**src/rtl/ext_dispatch.sv**
```systemverilog
// rtl/ext_dispatch.sv - RV32M dispatch to shared iterative multiplier/divider units
module ext_dispatch #(
  parameter int TIMEOUT = 64,
  parameter int TW      = 7
) (
  input  logic        clk,
  input  logic        rst,
  input  logic        extStart,
  input  logic [2:0]  extFunc3,
  input  logic [31:0] extA,
  input  logic [31:0] extB,
  output logic [31:0] extR,
  output logic        extDone,
  output logic        ext_err,
  output logic        mul_start,
  output logic [31:0] mul_a,
  output logic [31:0] mul_b,
  input  logic [63:0] mul_p,
  input  logic        mul_done,
  output logic        div_start,
  output logic [31:0] div_n,
  output logic [31:0] div_d,
  input  logic [31:0] div_q,
  input  logic [31:0] div_r,
  input  logic        div_done
);

  typedef enum logic [2:0] {IDLE, PREP, RUN, FIX, DONE} state_t;

  state_t        state;
  logic [2:0]    func;
  logic [31:0]   a_q, b_q;
  logic          neg;
  logic [TW-1:0] cnt;
  logic [63:0]   res;

  logic        a_signed, b_signed, sa, sb, neg_c, ovf, unit_done;
  logic [31:0] mag_a, mag_b, div_val, div_fix, fix_r;
  logic [63:0] mul_fix;

  // MUL runs through the signed path too; its low word is identical either way.
  always_comb begin
    a_signed  = !(func == 3'b011 || func == 3'b101 || func == 3'b111);
    b_signed  = a_signed && (func != 3'b010);
    sa        = a_signed && a_q[31];
    sb        = b_signed && b_q[31];
    mag_a     = sa ? (~a_q + 32'd1) : a_q;
    mag_b     = sb ? (~b_q + 32'd1) : b_q;
    neg_c     = (func == 3'b110) ? sa : (sa ^ sb);
    ovf       = (func == 3'b100 || func == 3'b110) &&
                (a_q == 32'h8000_0000) && (b_q == 32'hFFFF_FFFF);
    unit_done = func[2] ? div_done : mul_done;
    mul_fix   = neg ? (~res + 64'd1) : res;
    div_val   = func[1] ? res[63:32] : res[31:0];
    div_fix   = neg ? (~div_val + 32'd1) : div_val;
    if (func[2])
      fix_r = div_fix;
    else if (func[1:0] == 2'b00)
      fix_r = mul_fix[31:0];
    else
      fix_r = mul_fix[63:32];
  end

  always_ff @(posedge clk) begin
    if (rst) begin
      state     <= IDLE;
      func      <= '0;
      a_q       <= '0;
      b_q       <= '0;
      neg       <= 1'b0;
      cnt       <= '0;
      res       <= '0;
      extR      <= '0;
      extDone   <= 1'b0;
      ext_err   <= 1'b0;
      mul_start <= 1'b0;
      div_start <= 1'b0;
      mul_a     <= '0;
      mul_b     <= '0;
      div_n     <= '0;
      div_d     <= '0;
    end else begin
      case (state)
        IDLE: begin
          extDone <= 1'b0;
          ext_err <= 1'b0;
          if (extStart) begin
            func  <= extFunc3;
            a_q   <= extA;
            b_q   <= extB;
            state <= PREP;
          end
        end
        PREP: begin
          neg <= neg_c;
          cnt <= '0;
          if (func[2] && b_q == 32'd0) begin
            extR    <= func[1] ? a_q : 32'hFFFF_FFFF;
            extDone <= 1'b1;
            state   <= DONE;
          end else if (ovf) begin
            extR    <= func[1] ? 32'd0 : 32'h8000_0000;
            extDone <= 1'b1;
            state   <= DONE;
          end else begin
            if (func[2]) begin
              div_n     <= mag_a;
              div_d     <= mag_b;
              div_start <= 1'b1;
            end else begin
              mul_a     <= mag_a;
              mul_b     <= mag_b;
              mul_start <= 1'b1;
            end
            state <= RUN;
          end
        end
        RUN: begin
          mul_start <= 1'b0;
          div_start <= 1'b0;
          // cnt==0 is the start cycle, where a done pulse cannot belong to this op.
          if (cnt != '0 && unit_done) begin
            res   <= func[2] ? {div_r, div_q} : mul_p;
            state <= FIX;
          end else if (cnt == TW'(TIMEOUT)) begin
            extR    <= '0;
            extDone <= 1'b1;
            ext_err <= 1'b1;
            state   <= DONE;
          end else begin
            cnt <= cnt + 1'b1;
          end
        end
        FIX: begin
          extR    <= fix_r;
          extDone <= 1'b1;
          state   <= DONE;
        end
        DONE: begin
          extDone <= 1'b0;
          ext_err <= 1'b0;
          state   <= IDLE;
        end
        default: state <= IDLE;
      endcase
    end
  end

endmodule

```
**config.mk**
```make
export PLATFORM = asap7
export DESIGN_NAME = ext_dispatch
export DESIGN_NICKNAME = d
export VERILOG_FILES = /design/src/rtl/ext_dispatch.sv
export SDC_FILE = /design/constraint.sdc
export NUM_CORES = 1
export LEC_CHECK = 0
export ABC_AREA = 1
export BUFFER_PORTS_ARGS = -buffer_cell BUFx4_ASAP7_75t_R
export CAP_MARGIN = 20
export CORE_ASPECT_RATIO = 0.9
export CORE_MARGIN = 1
export CORE_UTILIZATION = 53
export CORNER = TC
export CTS_CLUSTER_SIZE = 10
export DETAILED_ROUTE_END_ITERATION = 7
export PLACE_DENSITY_LB_ADDON = 0.05
export SYNTH_ARGS = -nofsm -noshare
export SYNTH_HDL_FRONTEND = slang
export SYNTH_SLANG_ARGS = --single-unit
```
**constraint.sdc**
```tcl
# times in ps, capacitances in fF
create_clock -name clk -period 355 [get_ports clk]
set_clock_uncertainty 10 [all_clocks]
set_input_delay 0 -clock clk [delete_from_list [all_inputs] [get_ports clk]]
set_output_delay 0 -clock clk [all_outputs]
set_load 2 [all_outputs]
```
After elaboration in Yosys (flattened, before gate mapping). Index checks and enable logic that the tools add are counted.

Flip-flop bits (word level): 306. Input port bits: 200. Output and inout port bits: 164. Word-level logic and storage cells: 123.

$add $sub $neg: 5. Eq/ne operators: 23. Multiplexer cells: 40. Bitwise operators: 8. Reduce and logical (&&, ||, !) cells: 31.

Operators with widths (count): 32-bit two-way mux (12); 64-bit two-way mux (2); 32-bit by 1-bit adder with 32-bit output, second input constant (3); 32-bit NOT (3); 32-bit case mux with 3 select lines (1); 64-bit by 1-bit adder with 64-bit output, second input constant (1); 32-bit == test, second input constant (2); 64-bit NOT (1); 32-bit logical NOT (1); 4-bit AND reduction (6); 2-bit != test, second input constant (8); 3-bit == test, second input constant (5); 3-bit two-way mux (5); 7-bit two-way mux (2); 7-bit case mux with 2 select lines (1); 1-bit two-way mux (12); 3-bit case mux with 4 select lines (1); 3-bit by 2-bit == test with 1-bit output, second input constant (3); 7-bit by 1-bit adder with 7-bit output, second input constant (1); 7-bit == test, second input constant (1); 1-bit logical AND (7); 7-bit nonzero test (1); 3-bit != test, second input constant (2); 1-bit case mux with 2 select lines (3); 15 further kinds (23).

Logic depth before layout (Yosys ltp). Gate-level depths: netlist of run 1.

Depth in word-level cells: 8. Mapped depth: 15. Depth with buffers taken out: 14.

Worst setup path after synthesis of run 1. No wires, ideal clock.

Path kind: reg-to-reg. From: register a_q[0]. To: register extR[25]. Library setup time: 21.0 ps. Arrival time: 327.5 ps. Data required time: 324.0 ps. Slack: -3.5 ps. Cell stages (with the launch flop): 13. Buffers on the path: 1. Clock period less this slack: 358.5 ps. Cell sequence: DFFHQNx1 > NAND2x2 > NOR2x2 > NAND2x2 > NOR2x2 > NAND3x2 > OAI21x1 > OAI21x1 > NOR3x2 > INVx5 > BUFx12f > NOR2x1 > AOI21x1.

Word-level cells in the longest chain between the ends: 5.

Ends and longest elaborated chain: start: declaration (line 32) `logic [31:0] a_q, b_q;`; start signal: assignment (line 89) `a_q <= extA;`; 32-bit == test (line 51) `(a_q == 32'h8000_0000) && (b_q == 32'hFFFF_FFFF);`; 1-bit logical AND (line 50) `ovf = (func == 3'b100 || func == 3'b110) &&`; 1-bit logical AND (line 51); 3-bit != test (no source line); 4-bit AND reduction (no source line); end signal: assignment (line 98) `extR <= func[1] ? a_q : 32'hFFFF_FFFF;`; end signal: assignment (line 102) `extR <= func[1] ? 32'd0 : 32'h8000_0000;`; end signal: assignment (line 135) `extR <= fix_r;`; end: declaration (line 12) `output logic [31:0] extR,`.

Every way passes these cells. A chain may end at the register's enable or synchronous reset.

Worst setup path after layout of run 1.
From: register b_q[0]. To: register div_n[27].

Word-level cells in the longest chain between the ends: 4. Elaborated cells on any way between the ends: 7. Those cells by class: eq/ne (1); bitwise (2); reduce/logical (4).

Ends and longest elaborated chain: start: declaration (line 32); start signal: assignment (line 90) `b_q <= extB;`; 32-bit == test / 32-bit logical NOT (equally long branches) (line 51, 97); 1-bit logical AND (on tied branches) (line 51, 97); 1-bit NOT (no source line); 4-bit AND reduction (no source line) *; end signal: assignment (line 107) `div_n <= mag_a;`; end: declaration (line 21) `output logic [31:0] div_n,`.

Every way passes the cells marked *; elsewhere a longest branch is shown, timed or not.

==> impl_metrics.json, run 1 <==
{
  "worstPathArrival_ps": 442,
  "tritoncts_num_sinks": 306,
  "mostFrequentLayoutCells": "BUFx2_ASAP7_75t_R, NAND2x1_ASAP7_75t_R, BUFx4_ASAP7_75t_R, BUFx3_ASAP7_75t_R, INVx1_ASAP7_75t_R",
  "start_kind": "flop",
  "p_total_mw": 8.13,
  "max_cap_violations": 0,
  "ys_seq_elements": 306,
  "cts_max_level": 2,
  "avgViaCountPerCell": 7.09,
  "cellInternalPower_mw": 4.68,
  "async_reset_ff_share_pct": 0,
  "synthDistinctLibCells": 34,
  "smallest_hold_slack_ps": 3.72,
  "cts_inserted_buffers": 36,
  "final_standard_cell_utilization_of_the_core_pct": 75.5,
  "cts-root-to-sink-buffers": 3,
  "drtIter0Drc": 434,
  "fmax_mhz": 2630,
  "critical_path.endpoint_type": "flop",
  "synth_area_per_cell_um2": 0.115,
  "routed-via-count": 29700,
  "timing.critical_path.required_ps": 417,
  "timing_worst_slew_pin_value_ps": 225,
  "timing.setup.critical_path_class": "reg2reg",
  "drt_antenna_net_count": 0,
  "finalHoldViolations": 0,
  "tritoncts_clock_tree": "built",
  "worstSetupEndpoint": "div_n[27]",
  "post_synth_instance_area_um2": 318,
  "setup_tns_ps": -1417,
  "period_minus_slack_ps": 380,
  "crit_top_cell": "BUFx6f_ASAP7_75t_R",
  "power.sequential.fraction_pct": 20.9,
  "min-delay-start": "mul_p[7]",
  "violations": "negative setup slack",
  "worstReg2RegEnd": "div_n[27]",
  "clock_power_share_pct": 14.0,
  "die_x_um": 27.8,
  "placement.setup.worst_slack_ps": -16.7,
  "total_die_area_um2": 701,
  "regToRegSetupSlack_ps": -25,
  "beginning_of_the_critical_path": "b_q[0]",
  "wirelength_mm": 10.1,
  "insertion_delay_ps": 93,
  "power.density_cell_area_nw_per_um2": 18200,
  "switching_power_of_the_nets_mw": 3.45,
  "num_antenna_cells": 0,
  "routed_wire_length_per_instance_um": 2.42,
  "timing.rr.start": "b_q[0]",
  "cellLeakagePower_nw": 482,
  "critical_path.max_fanout": 5,
  "grt_first_pass_wirelength_mm": 14.9,
  "grt_remaining_overflow": 0,
  "fin_area_um2": 446,
  "synth.yosys.seq_area_share_pct": 28.1,
  "placed_cell_area_um2": 379,
  "ctsRootBufferMaster": "BUFx8_ASAP7_75t_R",
  "place.detailed.hpwl_mm": 7.20,
  "mappedNetlistNets": 2957,
  "floorplan.initialDensity_pct": 53.7,
  "yosys_warning_total": 1,
  "core_rows": 85,
  "clk_transition_reported_paths_ps": 13,
  "rsz0062_at_grt": "true",
  "grt_start_max_net_pins": 115,
  "floorplan.io_pins": 364,
  "critical_path.cell_chain": "NAND2x2, NOR2x2, NAND3x2, NOR2x2, NAND3x2, OAI21x1, NOR2x1, NAND2x2, BUFx6f, BUFx6f, BUFx6f, AO21x1, AOI21x1",
  "reg2reg_depth": 13,
  "drt_pass1_iterations": 6,
  "min_path_type": "in2reg",
  "slew-limit-headroom_pct": 29.8,
  "area_of_the_core_region_um2": 591,
  "number_of_global_route_vias_before_repair": 27500,
  "commonest_non_fill_non_tap_cell_in_the_layout": "BUFx2_ASAP7_75t_R",
  "setup_viol": 96,
  "p_sw_share_pct": 42.5,
  "status": "complete, but fails checks",
  "globalplace.congestion": 0.653,
  "placed_cells": 3489,
  "track_usage_pct": 16.8,
  "final-instance-count-excl-fill": 4189,
  "n_fill_cell": 2948,
  "area_growth_pct": 40.5,
  "port-buffer-count": 363,
  "num-nets-final": 4163,
  "synth_top_flop_cell": "DFFHQNx1_ASAP7_75t_R",
  "drv_slew": 0,
  "min_path_cells": 6,
  "final.period_utilization_pct": 107,
  "synth_cells": 2757,
  "die_y_um": 25.2,
  "drc_errors": 0,
  "pwr-share-comb_pct": 65.1,
  "critical-path-max-stage-delay_ps": 74,
  "worst_path_max_delay_cell": "DFFHQNx2_ASAP7_75t_R",
  "drive_above_1_share_pct": 49.6,
  "vdd_ir_drop_max_uv": 7550,
  "worst_setup_margin_ps": -24.6
}
worst max-delay path: cells and delay by family, from the launching register on:
family	cells	cell delay, ps
compound gates	3	57
flops	1	74
buf+inv	3	63
simple gates	7	146
metal layers:
metal,global-route usage [%],up-vias,wire [um]
M1,-,11300,-
M2,36.2,15800,3340
M3,36.3,2115,5190
M4,3.27,373,1100
M5,5.50,0,502
M6,0,0,0
M7,0,-,0
cell type report:
class,instances,area (um^2),area share (%)
multi-input combinational,1939,201,44.9
timing repair inverter,3,0.365,0.0817
inverter,323,14.7,3.30
sequential,306,89.3,20.0
clock buffer,49,12.0,2.69
clock inverter,2,0.510,0.114
tap,213,6.21,1.39
timing repair buffer,1354,123,27.5
cell families after synthesis:
group                     count (synthesis)  share of synthesized area (%)
DFF                                     306                           28.1
AOI/OAI and AO/OA                       925                           31.0
and+or+nand+nor                         931                           27.3
buffers and inverters                   512                           9.43
xor gates and xnor gates                 83                           4.19
how the worst min path moves through the flow:
stage | endpoint | slack, ps
after global routing | res[14] | 0.9
after CTS | res[63] | 0.3
after detailed placement | func[2] | 33
final | res[7] | 4
after global placement | func[2] | 33
after floorplan | a_q[31] | 9
registers in the layout, summed over array words and instances (netlist names), 32 cells and up:
register,count
a_q,32
b_q,32
div_d,32
div_n,32
extR,32
mul_a,32
mul_b,32
res,64
Yosys cell counts (all sizes together) (5+ instances only):
master | number | area, um^2
NAND2 | 419 | 37.8
DFFHQN | 306 | 89.2
OR3 | 15 | 1.31
AND3 | 44 | 3.85
INV | 323 | 14.3
AOI22 | 8 | 1.17
AND4 | 20 | 2.04
AND2 | 140 | 12.2
NOR2 | 247 | 22.1
XOR2 | 70 | 11.2
XNOR2 | 13 | 2.08
OR2 | 5 | 0.437
NAND3 | 24 | 4.24
OAI21 | 157 | 18.3
OA21 | 157 | 16.0
BUF | 189 | 15.7
AO21 | 256 | 22.4
NOR3 | 13 | 2.22
OA211 | 92 | 10.7
AOI21 | 254 | 29.6
power by group through the flow:
stage / combinational, mW / clock [mW] / sequential [mW]
2_1_floorplan: 3.51 / 0 / 1.72
3_3_place_gp: 4.64 / 0 / 1.71
3_5_place_dp: 4.68 / 0 / 1.72
4_1_cts: 5.12 / 1.14 / 1.69
5_1_grt: 5.47 / 1.17 / 1.71
6_report: 5.29 / 1.14 / 1.70
timing repair:
item,in CTS,in global routing
setup buffers,35,27
hold buffers,576,1
setup endpoints to repair,85,192
gates cloned,13,2
hold endpoints to repair,147,1
gates resized for setup,54,54
pin swaps,38,47
No activity file was read; power rests on OpenSTA's default activity.
==> run 2, diff against run 1 <==
--- a/config.mk
+++ b/config.mk
@@ -10,11 +10,12 @@
 export CAP_MARGIN = 20
 export CORE_ASPECT_RATIO = 0.9
 export CORE_MARGIN = 1
-export CORE_UTILIZATION = 53
+export CORE_UTILIZATION = 50
 export CORNER = TC
 export CTS_CLUSTER_SIZE = 10
 export DETAILED_ROUTE_END_ITERATION = 7
 export PLACE_DENSITY_LB_ADDON = 0.05
+export REMOVE_ABC_BUFFERS = 1
 export SYNTH_ARGS = -nofsm -noshare
 export SYNTH_HDL_FRONTEND = slang
 export SYNTH_SLANG_ARGS = --single-unit
==> run 2 against run 1 <==
  * The run still ends with negative setup slack unresolved
  * Largest cell class unchanged
  * Die area increased by 5.5%
  * Total power grew 1.7%
  * First-iteration DRC count is 2.1% lower
  * Sequential power hardly changed
  * Clock power is essentially flat
  * Setup slack worse by 5.4 ps
  * Hold slack barely moved
  * Non-clock buffer count increased by 74
==> impl_metrics.json, run 2 (synthesis results as in run 1) <==
{
  "status": "complete, but fails checks",
  "violations": "negative setup slack",
  "area_of_the_core_region_um2": 630,
  "worstPathArrival_ps": 450,
  "avgViaCountPerCell": 6.88,
  "cts-root-to-sink-buffers": 3,
  "fmax_mhz": 2600,
  "floorplan.initialDensity_pct": 50.4,
  "insertion_delay_ps": 93,
  "routed-via-count": 29400,
  "final-instance-count-excl-fill": 4269,
  "critical_path.max_fanout": 5,
  "num-nets-final": 4237,
  "grt_first_pass_wirelength_mm": 14.5,
  "final.period_utilization_pct": 108,
  "area_growth_pct": 43.4,
  "largest_register_ff_count": 64,
  "vdd_ir_drop_max_uv": 8290,
  "cts_inserted_buffers": 36,
  "power.density_cell_area_nw_per_um2": 18200,
  "ctsRootBufferMaster": "BUFx8_ASAP7_75t_R",
  "max_flop_register": "res",
  "placed_cell_area_um2": 380,
  "start_kind": "flop",
  "route.layer.m2.wl_mm": 3.58,
  "drc_errors": 0,
  "critical_path.endpoint_type": "flop",
  "drive_above_1_share_pct": 51.0,
  "n_fill_cell": 3217,
  "mostFrequentLayoutCells": "BUFx2_ASAP7_75t_R, BUFx4_ASAP7_75t_R, NAND2x1_ASAP7_75t_R, BUFx3_ASAP7_75t_R, INVx1_ASAP7_75t_R",
  "globalplace.congestion": 0.617,
  "min_path_type": "in2reg",
  "num_antenna_cells": 0,
  "wirelength_mm": 9.66,
  "detailroute.wirelength.m3_mm": 4.67,
  "wl_m4_mm": 1.11,
  "cellLeakagePower_nw": 491,
  "max_cap_violations": 0,
  "tritoncts_clock_tree": "built",
  "cts_max_level": 2,
  "commonest_non_fill_non_tap_cell_in_the_layout": "BUFx2_ASAP7_75t_R",
  "track_usage_pct": 15.2,
  "smallest_hold_slack_ps": 3.71,
  "period_minus_slack_ps": 385,
  "drv_slew": 0,
  "finalHoldViolations": 0,
  "placed_cells": 3512,
  "grt_start_max_net_pins": 106,
  "drtIter0Drc": 425,
  "port-buffer-count": 363,
  "worst_setup_margin_ps": -30.0,
  "die_y_um": 25.9,
  "drt_antenna_net_count": 0,
  "drt_pass1_iterations": 4,
  "slew-limit-headroom_pct": 45.2,
  "timing.critical_path.required_ps": 420,
  "total_die_area_um2": 740,
  "die_x_um": 28.6,
  "clk_transition_reported_paths_ps": 12,
  "grt_remaining_overflow": 0,
  "rsz0062_at_grt": "true",
  "setup_viol": 96,
  "floorplan.io_pins": 364,
  "timing_worst_slew_pin_value_ps": 175,
  "place.detailed.hpwl_mm": 6.80,
  "timing.setup.critical_path_class": "reg2reg",
  "core_rows": 88,
  "fin_area_um2": 455,
  "number_of_global_route_vias_before_repair": 27400,
  "tritoncts_num_sinks": 306,
  "routed_wire_length_per_instance_um": 2.26
}
-- run 2: timing repair --
item                       4_1_cts  5_1_grt
setup endpoints to repair       69      159
setup buffers                   45       26
hold buffers                   622        1
pin swaps                       83       97
hold endpoints to repair       161        1
gates resized for setup         99       87
gates cloned                    15        5
-- run 2: final cells by class --
cell class / count / area, um^2 / share of cell area, %
Multi-Input combinational cell: 1939 / 202 / 44.3
Tap cell: 221 / 6.44 / 1.42
Sequential cell: 306 / 89.3 / 19.6
Timing Repair Buffer: 1428 / 130 / 28.6
Clock buffer: 47 / 11.9 / 2.61
Timing Repair inverter: 3 / 0.365 / 0.0801
Clock inverter: 2 / 0.510 / 0.112
Inverter: 323 / 14.7 / 3.24
-- run 2: routing by layer --
layer | global-route usage (%) | vias to the layer above
M1 | - | 11500
M3 | 31.2 | 1860
M5 | 3.09 | 2
M2 | 35.6 | 15700
M7 | 0 | -
M6 | 0 | 0
M4 | 3.99 | 321
-- run 2: per-stage QoR --
stage	setup WS, ps	total power [mW]	utilization, %	setup TNS, ps
final	-30.0	8.27	72.3	-1647
after floorplan	-1059	5.03	-	-219529
after global routing	-40.2	8.52	72.3	-2394
after detailed placement	-24.2	6.45	60.3	-504
after CTS	-24.1	8.12	71.3	-768
after global placement	-18.0	6.41	60.3	-307
-- run 2: power breakdown --
part           switching [mW]  internal [mW]
combinational            2.84           2.61
clock                   0.440          0.694
sequential              0.165           1.52
total                    3.45           4.82
-- run 2: worst max-delay path, stage by stage, from the launching register on --
cell and delay, ps:
DFFHQNx2_ASAP7_75t_R 72, BUFx6f_ASAP7_75t_R 28, BUFx12f_ASAP7_75t_R 18, BUFx16f_ASAP7_75t_R 21, NAND2x2_ASAP7_75t_R 11, OAI21x1_ASAP7_75t_R 24, NAND2x1_ASAP7_75t_R 30, NOR2x1_ASAP7_75t_R 26
NAND2x1_ASAP7_75t_R 24, NOR2x1_ASAP7_75t_R 14, AOI21x1_ASAP7_75t_R 16, AND2x2_ASAP7_75t_R 24, NOR2x1_ASAP7_75t_R 10, OA21x2_ASAP7_75t_R 25, AOI21x1_ASAP7_75t_R 11
-- run 2: final timing paths --
kind              startpoint   endpoint  slack (ps)  depth (start not counted)
setup / recovery     func[1]   extR[31]         -30                         14
hold / removal     mul_p[58]    res[58]           4                          6
setup reg to reg     func[1]   extR[31]         -30                         14
hold reg to reg    div_n[14]  div_n[14]          44                          1
==> run 3, diff against run 2 <==
--- a/config.mk
+++ b/config.mk
@@ -14,7 +14,7 @@
 export CORNER = TC
 export CTS_CLUSTER_SIZE = 10
 export DETAILED_ROUTE_END_ITERATION = 7
-export PLACE_DENSITY_LB_ADDON = 0.05
+export PLACE_DENSITY_LB_ADDON = 0.08
 export REMOVE_ABC_BUFFERS = 1
 export SYNTH_ARGS = -nofsm -noshare
 export SYNTH_HDL_FRONTEND = slang
==> run 3 against run 2 <==
  * The run ends with max-slew violations, negative setup slack unresolved
  * Fmax grew 1.6%
  * First-iteration DRC count grew 23%
  * Setup slack gained 6.2 ps
  * Non-clock buffer count shrank 13
  * Combinational power is essentially flat
  * Critical path type unchanged
  * Largest cell class unchanged
  * Largest power group unchanged
==> impl_metrics.json, run 3 (synthesis results as in run 1) <==
{
  "period_minus_slack_ps": 379,
  "p_total_mw": 8.30,
  "fin_area_um2": 456,
  "fmax_mhz": 2640,
  "commonest_non_fill_non_tap_cell_in_the_layout": "BUFx2_ASAP7_75t_R",
  "clock_power_share_pct": 14.1,
  "area_growth_pct": 43.5,
  "clk_transition_reported_paths_ps": 12,
  "detailroute.wirelength.m3_mm": 4.63,
  "setup_viol": 98,
  "floorplan.initialDensity_pct": 50.4,
  "switching_power_of_the_nets_mw": 3.44,
  "wl_m4_mm": 1.10,
  "drt_pass1_iterations": 4,
  "route.layer.m2.wl_mm": 3.47,
  "insertion_delay_ps": 93,
  "critical_path.cell_chain": "INVx1, NAND2x1, NOR2x1, NAND3x1, NOR2x1, NAND2x1, OAI21x1, NOR2x1, NAND2x2, BUFx6f, BUFx6f, BUFx6f, AO21x1, AOI21x1",
  "num_antenna_cells": 0,
  "timing.rr.start": "b_q[1]",
  "timing.critical_path.required_ps": 421,
  "pwr-share-comb_pct": 65.6,
  "min-delay-start": "extA[0]",
  "worstPathArrival_ps": 445,
  "slew-limit-headroom_pct": -14.2,
  "drc_errors": 0,
  "cts_max_level": 2,
  "ctsRootBufferMaster": "BUFx8_ASAP7_75t_R",
  "power.density_cell_area_nw_per_um2": 18200,
  "mostFrequentLayoutCells": "BUFx2_ASAP7_75t_R, NAND2x1_ASAP7_75t_R, BUFx4_ASAP7_75t_R, BUFx3_ASAP7_75t_R, INVx1_ASAP7_75t_R",
  "status": "complete, but fails checks",
  "grt_first_pass_wirelength_mm": 14.4,
  "vdd_ir_drop_max_uv": 8880,
  "finalHoldViolations": 0,
  "grt_remaining_overflow": 0,
  "min_path_type": "in2reg",
  "cellLeakagePower_nw": 495,
  "floorplan.io_pins": 364,
  "setup_tns_ps": -1347,
  "p_sw_share_pct": 41.4,
  "tritoncts_clock_tree": "built",
  "die_x_um": 28.6,
  "cellInternalPower_mw": 4.87,
  "beginning_of_the_critical_path": "b_q[1]",
  "critical-path-max-stage-delay_ps": 67,
  "max_cap_violations": 0,
  "cts-root-to-sink-buffers": 3,
  "track_usage_pct": 15.0,
  "final.period_utilization_pct": 107,
  "start_kind": "flop",
  "worst_setup_margin_ps": -23.7,
  "core_rows": 88,
  "violations": "max-slew violations, negative setup slack",
  "placed_cell_area_um2": 381,
  "number_of_global_route_vias_before_repair": 27500,
  "tritoncts_num_sinks": 306,
  "worst_path_max_delay_cell": "DFFHQNx1_ASAP7_75t_R",
  "total_die_area_um2": 740,
  "critical_path.endpoint_type": "flop",
  "timing_worst_slew_pin_value_ps": 365,
  "drt_antenna_net_count": 0,
  "area_of_the_core_region_um2": 630,
  "drtIter0Drc": 524,
  "timing.setup.critical_path_class": "reg2reg",
  "cts_inserted_buffers": 36,
  "max_flop_register": "res",
  "port-buffer-count": 363,
  "grt_start_max_net_pins": 96,
  "drv_slew": 44,
  "num-nets-final": 4225,
  "place.detailed.hpwl_mm": 6.74,
  "rsz0062_at_grt": "true",
  "routed_wire_length_per_instance_um": 2.23,
  "drive_above_1_share_pct": 50.8,
  "globalplace.congestion": 0.607,
  "largest_register_ff_count": 64,
  "routed-via-count": 29300,
  "power.sequential.fraction_pct": 20.3,
  "wirelength_mm": 9.51,
  "die_y_um": 25.9,
  "avgViaCountPerCell": 6.86,
  "critical_path.max_fanout": 4
}
[run 3: final timing paths]
path         slack [ps]        end  cells past startpoint
max reg2reg         -24  div_d[11]                     14
min reg2reg          44  div_n[14]                      1
min                   5     a_q[0]                      6
max                 -24  div_d[11]                     14
[run 3: timing repair]
item	CTS	global route
cloned	14	10
pin swaps	34	78
gates resized for setup	95	89
hold buffers	613	6
endpoints found under the hold margin	168	28
setup endpoints to repair	112	166
setup buffers	29	27
[run 3: routing by layer]
| layer | vias up | GRT usage (%) | part of all wire (%) |
|---|---|---|---|
| M7 | - | 0 | 0 |
| M6 | 0 | 0 | 0 |
| M5 | 2 | 3.07 | 3.2 |
| M4 | 317 | 4.00 | 12 |
| M3 | 1833 | 30.9 | 49 |
| M2 | 15700 | 34.8 | 37 |
| M1 | 11500 | - | - |
[run 3: metrics by stage]
step           worst slack (ps)  cells  hold slack [ps]  util, %
2_1_floorplan             -1059   2568            -15.3        -
3_3_place_gp              -17.9   3514             28.4     60.5
3_5_place_dp              -19.0   3514             29.2     60.5
4_1_cts                   -18.4   4230            -71.4     71.0
5_1_grt                   -34.5   4269            0.542     72.3
6_report                  -23.7   4269             5.03     72.3
[run 3: power groups by stage]
stage	Combinational, mW	Clock [mW]	Sequential (mW)
after floorplan	3.23	0	1.80
after global placement	4.70	0	1.70
after detailed placement	4.74	0	1.71
after CTS	5.22	1.17	1.68
after global routing	5.65	1.21	1.70
final	5.45	1.17	1.68
[run 3: area by class of cell]
type	instances	area [um^2]
clock buffer	59	12.7
clock inverter	2	0.510
fill	3184	174
inverter	323	14.7
multi-input combinational	1939	201
sequential	306	89.3
tap	221	6.44
timing repair buffer	1415	130
timing repair inverter	4	0.525
[run 3: critical path: cells and delay by family, from the launching register on]
family	cells	cell delay, ps
flops	1	67
compound gates	3	57
simple gates	7	134
buf+inv	4	89
